--- config.mk ---
export PLATFORM = ihp-sg13g2
export DESIGN_NAME = sp_bram_be_clr
export DESIGN_NICKNAME = d
export VERILOG_FILES = /design/src/rtl/sp_bram_be_clr.sv
export SDC_FILE = /design/constraint.sdc
export NUM_CORES = 1
export LEC_CHECK = 0
export ABC_AREA = 1
export BUFFER_PORTS_ARGS = -buffer_cell sg13g2_buf_2
export CAP_MARGIN = 40
export CORE_MARGIN = 17
export CORE_UTILIZATION = 55
export DETAILED_ROUTE_END_ITERATION = 16
export PLACE_DENSITY = 0.76
export SETUP_SLACK_MARGIN = 0.02
export SLEW_MARGIN = 20
export SYNTH_ARGS = -nofsm -noshare
export SYNTH_HDL_FRONTEND = slang
export SYNTH_SLANG_ARGS = --single-unit
--- constraint.sdc ---
create_clock -name clk -period 1.2 [get_ports clk]
set_input_delay 0.18 -clock clk [delete_from_list [all_inputs] [get_ports clk]]
set_output_delay 0.18 -clock clk [all_outputs]
set_load 0.01 [all_outputs]
--- src/rtl/sp_bram_be_clr.sv ---
// Single-port inferred block RAM with per-byte write enables, selectable
// read-during-write behaviour, optional output register and a built-in
// clear sequencer that fills the array with a constant after reset or on
// request. While the sequencer runs, user accesses are ignored.
module sp_bram_be_clr #(
  parameter int                 G_ADDR       = 6,
  parameter int                 G_WIDTH      = 16,
  parameter int                 G_BYTE       = 8,
  parameter string              G_MODE       = "NO_CHANGE",
  parameter int                 G_OREG       = 0,
  parameter int                 G_CLR_ON_RST = 1,
  parameter logic [G_WIDTH-1:0] G_INIT_VAL   = '0,
  localparam int                G_NBE        = G_WIDTH / G_BYTE
) (
  input  logic               clk,
  input  logic               rst_n,
  input  logic               clr,
  output logic               busy,
  input  logic               en,
  input  logic [G_NBE-1:0]   we,
  input  logic [G_ADDR-1:0]  addr,
  input  logic [G_WIDTH-1:0] din,
  output logic [G_WIDTH-1:0] dout,
  output logic               dout_vld
);

  localparam int DEPTH = 2 ** G_ADDR;

  // Read-during-write selection; anything unrecognised behaves as NO_CHANGE.
  localparam int MODE_NC = 0;
  localparam int MODE_RF = 1;
  localparam int MODE_WF = 2;
  localparam int MODE_SEL = (G_MODE == "READ_FIRST")  ? MODE_RF :
                            (G_MODE == "WRITE_FIRST") ? MODE_WF : MODE_NC;

  localparam logic [0:0] ST_IDLE  = 1'b0;
  localparam logic [0:0] ST_CLEAR = 1'b1;
  localparam logic [0:0] ST_RST   = (G_CLR_ON_RST != 0) ? ST_CLEAR : ST_IDLE;

  localparam logic [G_ADDR-1:0] CNT_LAST = '1;

  genvar gi;

  // Byte lanes must tile the word exactly.
  generate
    if ((G_WIDTH % G_BYTE) != 0) begin : g_bad_width
      $error("sp_bram_be_clr: G_WIDTH must be an integer multiple of G_BYTE");
    end
  endgenerate

  logic [G_WIDTH-1:0] mem [0:DEPTH-1];

  logic [0:0]         state_q, state_d;
  logic [G_ADDR-1:0]  cnt_q, cnt_d;
  logic [G_WIDTH-1:0] dout1_q, dout1_d;
  logic               vld1_q, vld1_d;

  logic               acc;
  logic               is_wr;
  logic [G_WIDTH-1:0] rd_word;
  logic [G_WIDTH-1:0] merged_word;
  logic [G_NBE-1:0]   wr_lane;
  logic [G_ADDR-1:0]  wr_addr;
  logic [G_WIDTH-1:0] wr_data;

  assign busy    = (state_q == ST_CLEAR);
  assign acc     = en & ~busy;
  assign is_wr   = |we;
  assign rd_word = mem[addr];

  // Word as it looks after the write: enabled lanes from din, others retained.
  generate
    for (gi = 0; gi < G_NBE; gi++) begin : g_lane
      assign merged_word[gi*G_BYTE +: G_BYTE] =
        we[gi] ? din[gi*G_BYTE +: G_BYTE] : rd_word[gi*G_BYTE +: G_BYTE];
    end
  endgenerate

  // Clear sequencer: walk every address once, then drop back to idle.
  always_comb begin
    state_d = state_q;
    cnt_d   = cnt_q;
    case (state_q)
      ST_IDLE: begin
        if (clr) begin
          state_d = ST_CLEAR;
          cnt_d   = '0;
        end
      end
      ST_CLEAR: begin
        cnt_d = cnt_q + 1'b1;
        if (cnt_q == CNT_LAST) begin
          state_d = ST_IDLE;
        end
      end
      default: begin
        state_d = ST_IDLE;
        cnt_d   = '0;
      end
    endcase
  end

  // Single write port shared by the clear sequencer and user writes.
  always_comb begin
    wr_lane = '0;
    wr_addr = addr;
    wr_data = din;
    if (busy) begin
      wr_lane = '1;
      wr_addr = cnt_q;
      wr_data = G_INIT_VAL;
    end else if (acc && is_wr) begin
      wr_lane = we;
    end
  end

  // Stage-1 read result: data and its valid tag for this access.
  always_comb begin
    dout1_d = dout1_q;
    vld1_d  = 1'b0;
    if (acc) begin
      if (!is_wr) begin
        dout1_d = rd_word;
        vld1_d  = 1'b1;
      end else begin
        case (MODE_SEL)
          MODE_RF: begin
            dout1_d = rd_word;
            vld1_d  = 1'b1;
          end
          MODE_WF: begin
            dout1_d = merged_word;
            vld1_d  = 1'b1;
          end
          default: begin
            dout1_d = dout1_q;
            vld1_d  = 1'b0;
          end
        endcase
      end
    end
  end

  // Memory array: byte-lane writes, contents never reset.
  always_ff @(posedge clk) begin
    for (int i = 0; i < G_NBE; i++) begin
      if (wr_lane[i]) begin
        mem[wr_addr][i*G_BYTE +: G_BYTE] <= wr_data[i*G_BYTE +: G_BYTE];
      end
    end
  end

  // Control state and stage-1 output registers.
  always_ff @(posedge clk or negedge rst_n) begin
    if (!rst_n) begin
      state_q <= ST_RST;
      cnt_q   <= '0;
      dout1_q <= '0;
      vld1_q  <= 1'b0;
    end else begin
      state_q <= state_d;
      cnt_q   <= cnt_d;
      dout1_q <= dout1_d;
      vld1_q  <= vld1_d;
    end
  end

  generate
    if (G_OREG != 0) begin : g_oreg
      logic [G_WIDTH-1:0] dout2_q, dout2_d;
      logic               vld2_q, vld2_d;

      // Second stage simply follows stage 1, adding one cycle of latency.
      always_comb begin
        dout2_d = dout1_q;
        vld2_d  = vld1_q;
      end

      // Output register stage.
      always_ff @(posedge clk or negedge rst_n) begin
        if (!rst_n) begin
          dout2_q <= '0;
          vld2_q  <= 1'b0;
        end else begin
          dout2_q <= dout2_d;
          vld2_q  <= vld2_d;
        end
      end

      assign dout     = dout2_q;
      assign dout_vld = vld2_q;
    end else begin : g_noreg
      assign dout     = dout1_q;
      assign dout_vld = vld1_q;
    end
  endgenerate

endmodule
# Word level (Yosys, flattened, before mapping)

Memory sizes are Yosys's and may differ from the RTL's. A register that Yosys moved wholly into a read port is not among the register bits.
Cells that the tools add are included.

Add/sub/neg operators: 1
Eq/ne operators: 2
Mux-type cells: 15
Bitwise gates (word level): 3
Reduce and logical (&&, ||, !) cells: 4

Operators with widths:

| kind                                                          | number |
|---|---|
| 16-bit two-way mux                                            | 1 |
| 6-bit two-way mux                                             | 2 |
| 6-bit one-hot mux with 2 select lines                         | 1 |
| 1-bit two-way mux                                             | 8 |
| 6-bit by 1-bit adder with 6-bit output, second input constant | 1 |
| 6-bit == test, second input constant                          | 1 |
| 2-bit two-way mux                                             | 2 |
| 2-bit != test, second input constant                          | 1 |
| 1-bit inverter                                                | 2 |
| 1-bit one-hot mux with 2 select lines                         | 1 |
| 2-bit AND reduction                                           | 1 |
| 2-bit OR reduction                                            | 1 |
| 1-bit AND                                                     | 1 |
| 1-bit logical AND                                             | 1 |
| 1-bit zero test                                               | 1 |

Flip-flop bits (word level): 8
Memory bits (writable): 1024
Input bits: 28
Output and inout bits: 18
Word-level logic and storage cells: 29
Memories: 1

Memories:

| memory | words | width | rd ports | clocked after Yosys merged registers in | write ports | RTL line | source |
|---|---|---|---|---|---|---|---|
| mem    | 64    | 16    | 1        | 1                                       | 1           | 51       | `logic [G_WIDTH-1:0] mem [0:DEPTH-1];` |

# Logic depth before layout (Yosys ltp)

Gate-level depths: netlist of the first run.

Depth after elaboration: 7
Gate-level depth with buffers: 15
Depth with buffers taken out: 11

# Least setup slack after synthesis of the first run

OpenSTA, ideal clock, no wires.

Kind: register -> register
Start: register state_q (netlist: busy)
End: memory mem[31][7]
Setup time: 0.130 ns
Arrival time: 1.116 ns
Data required time: 1.070 ns
Setup slack: -0.046 ns
Cell stages (with the launch flop): 14
Buffers on the path: 6
Period minus slack after synthesis: 1.246 ns
Cells stage by stage: dfrbpq_1 > buf_8 > buf_16 > nor2_1 > a21o_1 > buf_8 > inv_4 > nand3_1 > buf_4 > nor2_2 > nand2_2 > buf_8 > buf_16 > o21ai_1

Longest elaborated chain between the ends: 7
Elaborated cells between the ends (all ways): 9
Classes of those cells: 6 x mux; 2 x bitwise; 1 x reduce/logical

RTL lines:

| element                                 | RTL line | source |
|---|---|---|
| from (decl)                             | 53       | `logic [0:0] state_q, state_d;` |
| from (signal assigned)                  | 161      | `state_q <= state_d;` |
| 1-bit inverter                          | --       |  |
| 1-bit AND                               | 67       | `assign acc = en & ~busy;` |
| 1-bit logical AND                       | 112      | `end else if (acc && is_wr) begin` |
| 2-bit two-way mux                       | 112      |  |
| 2-bit two-way mux                       | 108      | `if (busy) begin` |
| 1-bit two-way mux                       | 147      | `if (wr_lane[i]) begin` |
| 1-bit two-way mux (implied by the code) | 148      | `mem[wr_addr][i*G_BYTE +: G_BYTE] <= wr_data[i*G_BYTE +: G_BYTE];` |
| to (decl)                               | 51       |  |

Parallel ways exist; a longest one is shown, timed or not.

# Worst setup path after layout of the first run

Start: register state_q (netlist: busy)
End: memory mem[24][2]

Same word-level chain as after synthesis.

==> run_results.csv, run 1 <==
group,metric,value,unit
clocking,clkLatencyLatePin,420,ps
final_layout,layout-drive-gt1-share,19.8,%
worst_setup_path,worstSetupPathType,"reg -> reg",
route,wl_metal4,15400,um
clocking,clockRootBuffer,"buf_16",
floorplanning,n_tap_cell,0,
route,wirelength,229000,um
status,status,"complete, but fails checks",
timing,hold_viol,0,
timing,maxSlewHeadroom,90.6,%
timing,slew_violations,0,
route,via_count,49037,
timing,finalClockSkew,15.8,ps
status,violations,"max-fanout violations, negative setup slack",
route,wl_metal3,97100,um
worst_setup_path,path_cells,"buf_8, buf_16, a21oi_2, inv_2, nor2_2, nand2_2, buf_8, nor2_2, nand2_2, buf_8, nand2_1, o21ai_1",
timing,clock.fmax,636,MHz
grt,grt_pass1_wl,339000,um
grt,overflow,0,
grt,grt_max_degree,17,
flow_run,maxCapViolations,0,
logic_synthesis,yosysUniqueCellTypes,26,
route,wl_per_cell,27.6,um
timing,worst_slack,-373,ps
floorplanning,num_rows,114,
route,viasPerCell,5.92,
floorplanning,core_area,0.186,sq mm
worst_setup_path,cpMostUsedCell,"buf_8",
grt,grt_pass1_vias,47107,
clocking,htreeDepth,5,
pwr,p_leak,4700,nW
logic_synthesis,synthCells,6319,
timing,fanout_violations,1,
route,route.detailed.drc,0,
timing,rsz0062_at_grt,"yes",
worst_setup_path,crit_fanout,8,
grt,track_usage,13.1,%
worst_setup_path,crit_family,"simple AND/OR/NAND/NOR gates",
timing,fin_tns_setup,-244100,ps
placement,port_buffers,45,
final_layout,utilization,68.5,%
worst_hold_path,hp-class,"in -> reg",
timing,period_minus_slack,1570,ps
worst_setup_path,worstPathRequired,1470,ps
floorplanning,ios,46,
worst_setup_path,worst_setup_path_end_kind,"flop",
worst_setup_path,max_stage_delay,200,ps
logic_synthesis,synth_top_area_share,49.8,%
route,final_antenna_net_count,0,
worst_setup_path,crit_path_top_delay_cell,"dfrbpq_2",
logic_synthesis,synth.area.top_cells,"dfrbpq_1, nand2_1, o21ai_1, nand3_1, buf_16",
worst_setup_path,critPathLaunch,"busy$_DFF_PN1_",
worst_setup_path,reg2reg_from,"busy$_DFF_PN1_",
worst_setup_path,critical_path_buf_inv_count,5,
logic_synthesis,synth_warnings,1,
floorplanning,start_util,55.3,%
clocking,cts_buffers,180,
worst_hold_path,holdCritStartpoint,"din[9]",
route,drt_iter0_drc,3656,
final_layout,nNetsFinal,8312,
final_layout,syn_to_final_growth,23.8,%
logic_synthesis,synth_top_area_cell,"dfrbpq_1",
clocking,cts.sinks,1048,
pwr,powerDensity,870,mW/mm^2
worst_setup_path,crit_arrival,1850,ps
logic_synthesis,synth-seq-area-share,49.8,%
worst_setup_path,reg2reg_slack,-370,ps
grt,antenna_found_initial,0,
clocking,cts_tree,"built",
placement,gp_congestion,0.501,
placement,placedCellCount,7986,
route,first_pass_iters,5,
pwr,ir_drop,30.3,mV
timing,fin_hold_ws,84.4,ps
logic_synthesis,ys_seq_elements,1048,
route,top_layer_used,"Metal5",
final_layout,final_cells,8285,
placement,place_area,0.115,sq mm
timing,worstMarginPinSlew,235,ps
floorplanning,die_w,467,um
logic_synthesis,netlist_area,0.103,sq mm
floorplanning,die_h,467,um
final_layout,most-common-layout-cells,"nand2_1, o21ai_1, dfrbpq_1",
worst_setup_path,cp-start-kind,"flop",
final_layout,final_area,0.128,sq mm
clocking,clock_path_buffers,4,
final_layout,final_common_cell,"nand2_1",
clocking,clkTransAtPathRegs,30,ps
placement,dp_hpwl,171000,um
route,wl_metal2,116000,um
timing,timing.final.crit_share,131,%
floorplanning,dieArea,0.218,sq mm
final_layout,antennaDiodeCount,0,
timing,setup_violations,1037,
logic_synthesis,avgSynthCellArea,16.3,sq um
[worst register-to-register path, stage by stage (launching register included)]
cell      delay, ps
dfrbpq_2        200
buf_8           100
buf_16           80
a21oi_2         100
inv_2            80
nor2_2          120
nand2_2         120
buf_8           110
nor2_2           90
nand2_2         160
buf_8           140
nand2_1          60
o21ai_1          80
[synth_stat cells]
| cell | number |
|---|---|
| buf_16 | 130 |
| a21oi_1 | 168 |
| nor3_2 | 1 |
| and2_1 | 5 |
| nor2b_1 | 11 |
| nand2_1 | 1763 |
| nor2_2 | 69 |
| buf_4 | 79 |
| a21oi_2 | 5 |
| inv_4 | 5 |
| nand2_2 | 136 |
| buf_1 | 121 |
| inv_2 | 8 |
| tiehi | 1 |
| buf_2 | 118 |
| a21o_1 | 3 |
| nor3_1 | 14 |
| nor2_1 | 95 |
| inv_1 | 243 |
| o21ai_1 | 1131 |
| nand3_1 | 692 |
| nand3b_1 | 42 |
| nor4_1 | 1 |
| nand2b_1 | 243 |
| buf_8 | 187 |
| dfrbpq_1 | 1048 |
[worst paths after layout]
path                                         to  cells after the start
max                        mem[24][2]$_DFFE_PP_                     12
min                         mem[6][9]$_DFFE_PP_                      4
max reg2reg                mem[24][2]$_DFFE_PP_                     12
min reg2reg                mem[17][4]$_DFFE_PP_                      2
max in group asynchronous   dout[2]$_DFFE_PN0P_                      2
min in group asynchronous    dout_vld$_DFF_PN0_                      1
[cells by family (layout without fill, tap and decap cells)]
group,count (synthesis),after routing,synth area share (%)
AO/OA/AOI/OAI,1307,1307,11.5
buffers and inverters,891,1834,14.4
flip-flops,1048,1048,49.8
AND/OR/NAND/NOR,3072,3072,24.3
other,1,1024,0.00704
[cell type report]
cell class | count | area (sq um)
clock buffers | 183 | 8300
fillers | 8335 | 58700
inverters | 256 | 1460
multi-input cells | 4379 | 37800
flip-flops and latches | 1048 | 51300
tie cells | 1024 | 7430
repair buffers | 1395 | 21300
[routing by layer]
layer | vias to the layer above | track usage (%)
Metal1 | 24348 | -
Metal2 | 22618 | 32.3
Metal3 | 2035 | 20.3
Metal4 | 36 | 0.699
Metal5 | - | 0.0996
[power by group]
group | switching, W | internal (W) | total [W]
Combinational | 0.0108 | 0.00933 | 0.0201
Clock | 0.0111 | 0.0222 | 0.0333
Sequential | 0.00224 | 0.0555 | 0.0577
Total | 0.0241 | 0.0870 | 0.111
[flip-flops by register name, summed over array words and instances (netlist names)]
name,count
mem,1024
dout_vld,1
cnt_q,6
busy,1
dout,16
[metrics by stage]
step | power [W] | setup WS, ps
floorplan | 0.0703 | -38.3
global placement | 0.0743 | -586
detailed placement | 0.0750 | -1020
CTS | 0.109 | -240
global route | 0.114 | -428
finish | 0.111 | -373
[repair_timing]
action / in CTS / in global routing
endpoints found under the hold margin: 3 / 0
pin swaps: 118 / 113
gates resized for setup: 160 / 198
setup endpoints to repair: 1041 / 1043
cloned: 0 / 0
setup buffers: 71 / 47
hold buffers: 3 / 0
Power figures use the tool's default switching activity.
==> inputs of run 2 (changes only) <==
SKIP_CTS_REPAIR_TIMING = 1   (was unset)
==> run 2 against run 1 <==
Effect of this change: critical path depth unchanged; power is 1.4% lower; clock power barely moved; maximum frequency rose by 4.2%; the flow still finishes with violations (max-fanout violations, negative setup slack); final cell count down 0.54%; count of clock-buffer cells in the layout unchanged; setup slack better by 63 ps; utilization is 1.3 points lower; non-clock buffer count is 45 lower; sequential cell count stayed put; sequential power about the same; register-to-register slack improved by 60 ps; critical path type unchanged.
==> run_results.csv, run 2 (synthesis gave the netlist of run 1 again) <==
group,metric,value,unit
status,status,"complete, but fails checks",
status,violations,"max-fanout violations, negative setup slack",
floorplanning,dieArea,0.218,sq mm
placement,dp_hpwl,171000,um
final_layout,nNetsFinal,8267,
clocking,clockRootBuffer,"buf_16",
worst_setup_path,worst_setup_path_end_kind,"flop",
grt,grt_pass1_vias,46789,
final_layout,most-common-layout-cells,"nand2_1, o21ai_1, dfrbpq_1",
final_layout,seq_area,0.0514,sq mm
worst_setup_path,crit_fanout,8,
worst_setup_path,crit_arrival,1790,ps
worst_setup_path,worstPathRequired,1480,ps
final_layout,multi_input_area,0.0378,sq mm
worst_setup_path,path_cells,"buf_4, nor2_2, a21o_1, buf_8, inv_8, nand3_1, buf_8, nor2_2, nand2_2, buf_8, buf_4, o21ai_1",
pwr,ir_drop,29.4,mV
route,wl_per_cell,27.2,um
timing,slew_violations,0,
grt,track_usage,12.9,%
timing,finalClockSkew,17.6,ps
timing,setup_violations,1035,
clocking,clock_path_buffers,4,
worst_setup_path,critical_path_buf_inv_count,6,
flow_run,maxCapViolations,0,
placement,pre_cts_ws,-1020,ps
clocking,cts_tree,"built",
timing,rsz0062_at_grt,"yes",
timing,timing.final.crit_share,126,%
pwr,powerDensity,874,mW/mm^2
grt,antenna_found_initial,0,
timing,period_minus_slack,1510,ps
floorplanning,core_area,0.186,sq mm
final_layout,layout-drive-gt1-share,19.6,%
timing,maxSlewHeadroom,90.1,%
timing,hold_viol,0,
worst_setup_path,crit_path_top_delay_cell,"dfrbpq_2",
worst_hold_path,hp-class,"in -> reg",
final_layout,utilization,67.3,%
route,via_count,48542,
floorplanning,ios,46,
worst_setup_path,crit_family,"buffers and inverters",
grt,grt_pass1_wl,333000,um
clocking,clkLatencyLatePin,420,ps
floorplanning,num_rows,114,
worst_setup_path,cp-start-kind,"flop",
route,route.detailed.drc,0,
timing,fanout_violations,1,
grt,overflow,0,
floorplanning,n_tap_cell,0,
worst_setup_path,worstSetupPathType,"reg -> reg",
route,viasPerCell,5.89,
timing,worstMarginPinSlew,249,ps
floorplanning,die_h,467,um
route,first_pass_iters,7,
final_layout,largest_reg_flops,1024,
floorplanning,start_util,55.3,%
floorplanning,die_w,467,um
final_layout,nFillCells,8645,
clocking,cts_buffers,180,
route,drt_iter0_drc,3415,
grt,grt_max_degree,17,
worst_setup_path,max_stage_delay,200,ps
final_layout,syn_to_final_growth,21.5,%
clocking,htreeDepth,5,
final_layout,antennaDiodeCount,0,
timing,worst_slack,-310,ps
pwr,p_leak,4760,nW
final_layout,top_register,"mem",
placement,gp_congestion,0.501,
placement,port_buffers,45,
clocking,cts.sinks,1048,
route,final_antenna_net_count,0,
timing,fin_tns_setup,-222000,ps
timing,clock.fmax,662,MHz
clocking,clkTransAtPathRegs,20,ps
route,wirelength,224000,um
worst_setup_path,cpMostUsedCell,"buf_8",
final_layout,final_common_cell,"nand2_1",
-- run 2: worst register-to-register path, stage by stage (launching register included) --
cell and delay, ps:
dfrbpq_2 200, buf_4 110, nor2_2 30, a21o_1 150, buf_8 110, inv_8 30
nand3_1 130, buf_8 140, nor2_2 110, nand2_2 90, buf_8 100, buf_4 100
o21ai_1 100
-- run 2: worst paths after layout --
kind	from	to	slack, ps	depth (start not counted)
worst min register to register	mem[17][4]$_DFFE_PP_	mem[17][4]$_DFFE_PP_	280	2
worst max register to register	busy$_DFF_PN1_	mem[63][9]$_DFFE_PP_	-310	12
min in group asynchronous	rst_n	dout_vld$_DFF_PN0_	130	1
worst max-delay path	busy$_DFF_PN1_	mem[63][9]$_DFFE_PP_	-310	12
max in group asynchronous	rst_n	dout[2]$_DFFE_PN0P_	800	2
worst min-delay path	din[9]	mem[6][9]$_DFFE_PP_	90	4
-- run 2: through the flow --
| stage | area, sq um | power (W) | hold slack (ps) | std cells |
|---|---|---|---|---|
| after floorplan | 111000 | 0.0703 | 260 | 7342 |
| after CTS | 123000 | 0.108 | -98.3 | 8169 |
| after global routing | 125000 | 0.113 | 33.8 | 8240 |
| after detailed placement | 115000 | 0.0750 | 278 | 7986 |
| final | 125000 | 0.109 | 89.4 | 8240 |
| after global placement | 115000 | 0.0743 | 275 | 7974 |
-- run 2: report_power, final --
group | switching [W] | internal [W]
registers | 0.00221 | 0.0555
logic | 0.0105 | 0.00811
clock network | 0.0110 | 0.0222
total | 0.0237 | 0.0858
-- run 2: cell type report --
type | count | area share [%]
timing repair buffer | 1350 | 15.1
inverter | 256 | 1.17
clock buffer | 183 | 6.62
tie | 1024 | 5.93
multi-input combinational | 4379 | 30.2
sequential | 1048 | 41.0
-- run 2: metal layers --
| metal | up-vias | wire (um) | global-route usage, % |
|---|---|---|---|
| Metal1 | 24257 | - | - |
| Metal2 | 22397 | 113000 | 31.4 |
| Metal3 | 1857 | 96200 | 20.2 |
| Metal4 | 31 | 14100 | 0.702 |
| Metal5 | - | 767 | 0.157 |
==> inputs of run 3 (changes only) <==
ABC_AREA = unset   (was 1)
PLACE_DENSITY = 0.77   (was 0.76)
==> run 3 against run 2 <==
Effect of this change: the flow still finishes with violations (max-fanout violations, negative setup slack); die area down 8.8%; final cell count fell by 36%; sequential share of layout area grew 3.0 points; power shrank 12%; non-clock buffer count decreased by 432; clock skew increased by 21 ps; clock power is essentially flat; via count is 34% lower; critical endpoint is now mem[14][5]$_DFFE_PP_; highest routed layer unchanged.
==> run_results.csv, run 3 <==
group,metric,value,unit
logic_synthesis,yosys-top-cells-count,"dfrbpq_1, mux2_1, mux4_1, o21ai_1, nand2_1",
placement,dp_hpwl,144000,um
clocking,clkLatencyLatePin,430,ps
grt,overflow,0,
grt,use_metal3,20.8,%
worst_setup_path,crit_fanout,7,
worst_setup_path,r2r_cells,12,
floorplanning,core_area,0.168,sq mm
pwr,p_total,0.0962,W
clocking,cts_buffers,180,
grt,grt_pass1_vias,33979,
pwr,combPwrFrac,13.4,%
clocking,clockRootBuffer,"buf_16",
worst_setup_path,worst_setup_path_end_kind,"flop",
logic_synthesis,yosysUniqueCellTypes,39,
logic_synthesis,synth-simple-area-share,5.71,%
final_layout,syn_to_final_growth,24.9,%
logic_synthesis,synth_top_area_share,55.0,%
pwr,ir_drop,25.7,mV
logic_synthesis,synth_warnings,1,
floorplanning,die_w,446,um
final_layout,top_register,"mem",
route,final_antenna_net_count,0,
timing,setup_violations,1040,
worst_hold_path,hp-class,"in -> reg",
floorplanning,die_h,446,um
pwr,p_switching,0.0173,W
logic_synthesis,avgSynthCellArea,26.1,sq um
clocking,clock_path_buffers,4,
placement,port_buffers,45,
final_layout,nFillCells,6587,
logic_synthesis,synth-seq-area-share,55.0,%
timing,worst_slack,-324,ps
logic_synthesis,netlist_area,0.0933,sq mm
final_layout,nNetsFinal,5297,
floorplanning,start_util,55.6,%
logic_synthesis,synth_comb_area_leader,"multiplexers",
logic_synthesis,synth.area.top_cells,"dfrbpq_1, mux2_1, mux4_1, buf_8, buf_4",
pwr,pwr-share-clk,34.4,%
final_layout,layout-drive-gt1-share,19.9,%
worst_setup_path,crit_arrival,1830,ps
worst_hold_path,hold_path_depth,3,
route,drt_iter0_drc,2050,
logic_synthesis,synth_top_area_cell,"dfrbpq_1",
final_layout,most-common-layout-cells,"dfrbpq_1, tiehi, mux2_1",
logic_synthesis,synth_compound_area_share,2.82,%
worst_setup_path,cp-start-kind,"flop",
timing,slew_violations,0,
final_layout,utilization,69.4,%
clocking,cts.sinks,1048,
grt,track_usage,12.4,%
timing,clock.fmax,656,MHz
timing,rsz0062_at_grt,"yes",
logic_synthesis,yosys.cell_count.top_type,"dfrbpq_1",
pwr,sw_frac_of_total,18.0,%
status,violations,"max-fanout violations, negative setup slack",
timing,maxSlewHeadroom,85.6,%
route,via_count,32192,
floorplanning,ios,46,
logic_synthesis,synthXorXnorAreaFrac,0.0311,%
route,wirelength,195000,um
logic_synthesis,synthCells,3569,
grt,grt_pass1_wl,280000,um
final_layout,seq_area,0.0513,sq mm
logic_synthesis,synthMuxAreaShare,28.8,%
timing,fanout_violations,1,
floorplanning,n_tap_cell,0,
timing,worstMarginPinSlew,360,ps
route,viasPerCell,6.11,
floorplanning,num_rows,108,
final_layout,final_common_cell,"dfrbpq_1",
logic_synthesis,synth_flop_cell,"dfrbpq_1",
worst_setup_path,reg2reg_slack,-320,ps
placement,gp_congestion,0.546,
logic_synthesis,ys_seq_elements,1048,
route,route.detailed.drc,0,
pwr,p_seq_share,52.2,%
pwr,p_leak,4290,nW
grt,use_metal2,28.6,%
pwr,powerDensity,825,mW/mm^2
timing,timing.final.crit_share,127,%
clocking,clkTransAtPathRegs,20,ps
grt,globalRoutemetal4Util,0.865,%
status,status,"complete, but fails checks",
clocking,cts_tree,"built",
route,first_pass_iters,7,
timing,finalClockSkew,38.2,ps
final_layout,largest_reg_flops,1024,
final_layout,antennaDiodeCount,0,
floorplanning,dieArea,0.199,sq mm
grt,gr-max-usage-layer,"Metal2",
grt,antenna_found_initial,0,
pwr,p_int,0.0789,W
flow_run,maxCapViolations,0,
route,wl_per_cell,36.9,um
worst_setup_path,worstSetupPathType,"reg -> reg",
worst_setup_path,worstPathRequired,1510,ps
timing,hold_viol,0,
final_layout,multi_input_area,0.0351,sq mm
clocking,htreeDepth,5,
timing,period_minus_slack,1520,ps
grt,grt_max_degree,17,
-- run 3: cell count changes in the layout (fill, tap and decap cells not counted), sizes merged, moves of 38 or more --
cell / before / now
nand2: 1899 / 262
mux2: 0 / 961
o21ai: 1131 / 204
nand3: 692 / 27
buf: 1530 / 1101
mux4: 0 / 248
inv: 256 / 13
nand2b: 243 / 66
a21oi: 173 / 19
nor2: 164 / 102
and2: 5 / 43
-- run 3: area by class of cell --
type / instances / share of cell area [%]
flip-flops and latches: 1048 / 44.0
clock buffers: 183 / 7.12
repair buffers: 918 / 12.2
multi-input cells: 2084 / 30.2
inverters: 13 / 0.0981
tie cells: 1024 / 6.38
-- run 3: path summary, 6_finish.rpt --
check | startpoint | endpoint
max in group asynchronous | rst_n | dout[10]$_DFFE_PN0P_
min | clr | cnt_q[3]$_DFFE_PN0P_
max | busy$_DFF_PN1_ | mem[14][5]$_DFFE_PP_
min in group asynchronous | rst_n | dout_vld$_DFF_PN0_
min reg2reg | mem[18][0]$_DFFE_PP_ | mem[18][0]$_DFFE_PP_
max reg2reg | busy$_DFF_PN1_ | mem[14][5]$_DFFE_PP_
-- run 3: routing by layer --
layer / share of wire (%) / wire (um)
Metal2: 50 / 96700
Metal3: 46 / 88900
Metal4: 4.5 / 8820
Metal5: 0.065 / 127
-- run 3: cells by family after synthesis --
family          Yosys count
flops                  1048
other cells               1
xor+xnor                  2
simple gates            601
compound gates          272
buf+inv                 436
mux                    1209
-- run 3: power groups by stage --
| stage | combinational [W] | clock, W | sequential, W |
|---|---|---|---|
| final | 0.0128 | 0.0331 | 0.0502 |
| after global routing | 0.0134 | 0.0344 | 0.0503 |
| after CTS | 0.0119 | 0.0330 | 0.0502 |
| after detailed placement | 0.0118 | 0 | 0.0506 |
| after global placement | 0.0117 | 0 | 0.0505 |
| after floorplan | 0.00869 | 0 | 0.0503 |
-- run 3: metrics by stage --
stage / cell area (sq um) / hold slack (ps) / setup TNS [ps] / instances / setup slack [ps]
final: 117000 / 69.0 / -231210 / 5270 / -324
after floorplan: 102000 / 260 / -2500 / 4592 / -33.1
after CTS: 115000 / -10.9 / -184200 / 5191 / -426
after global routing: 117000 / 2.40 / -253610 / 5270 / -398
after detailed placement: 107000 / 276 / -314510 / 5008 / -729
after global placement: 107000 / 271 / -286260 / 5005 / -541
-- run 3: worst max-delay path, stage by stage, from the launching register on --
cell	delay, ps
dfrbpq_2	210
buf_8	100
nand2b_1	110
buf_2	90
o21ai_1	50
buf_4	150
buf_1	80
nand2_2	80
buf_8	100
nor2_2	80
buf_8	110
buf_1	100
mux2_1	170
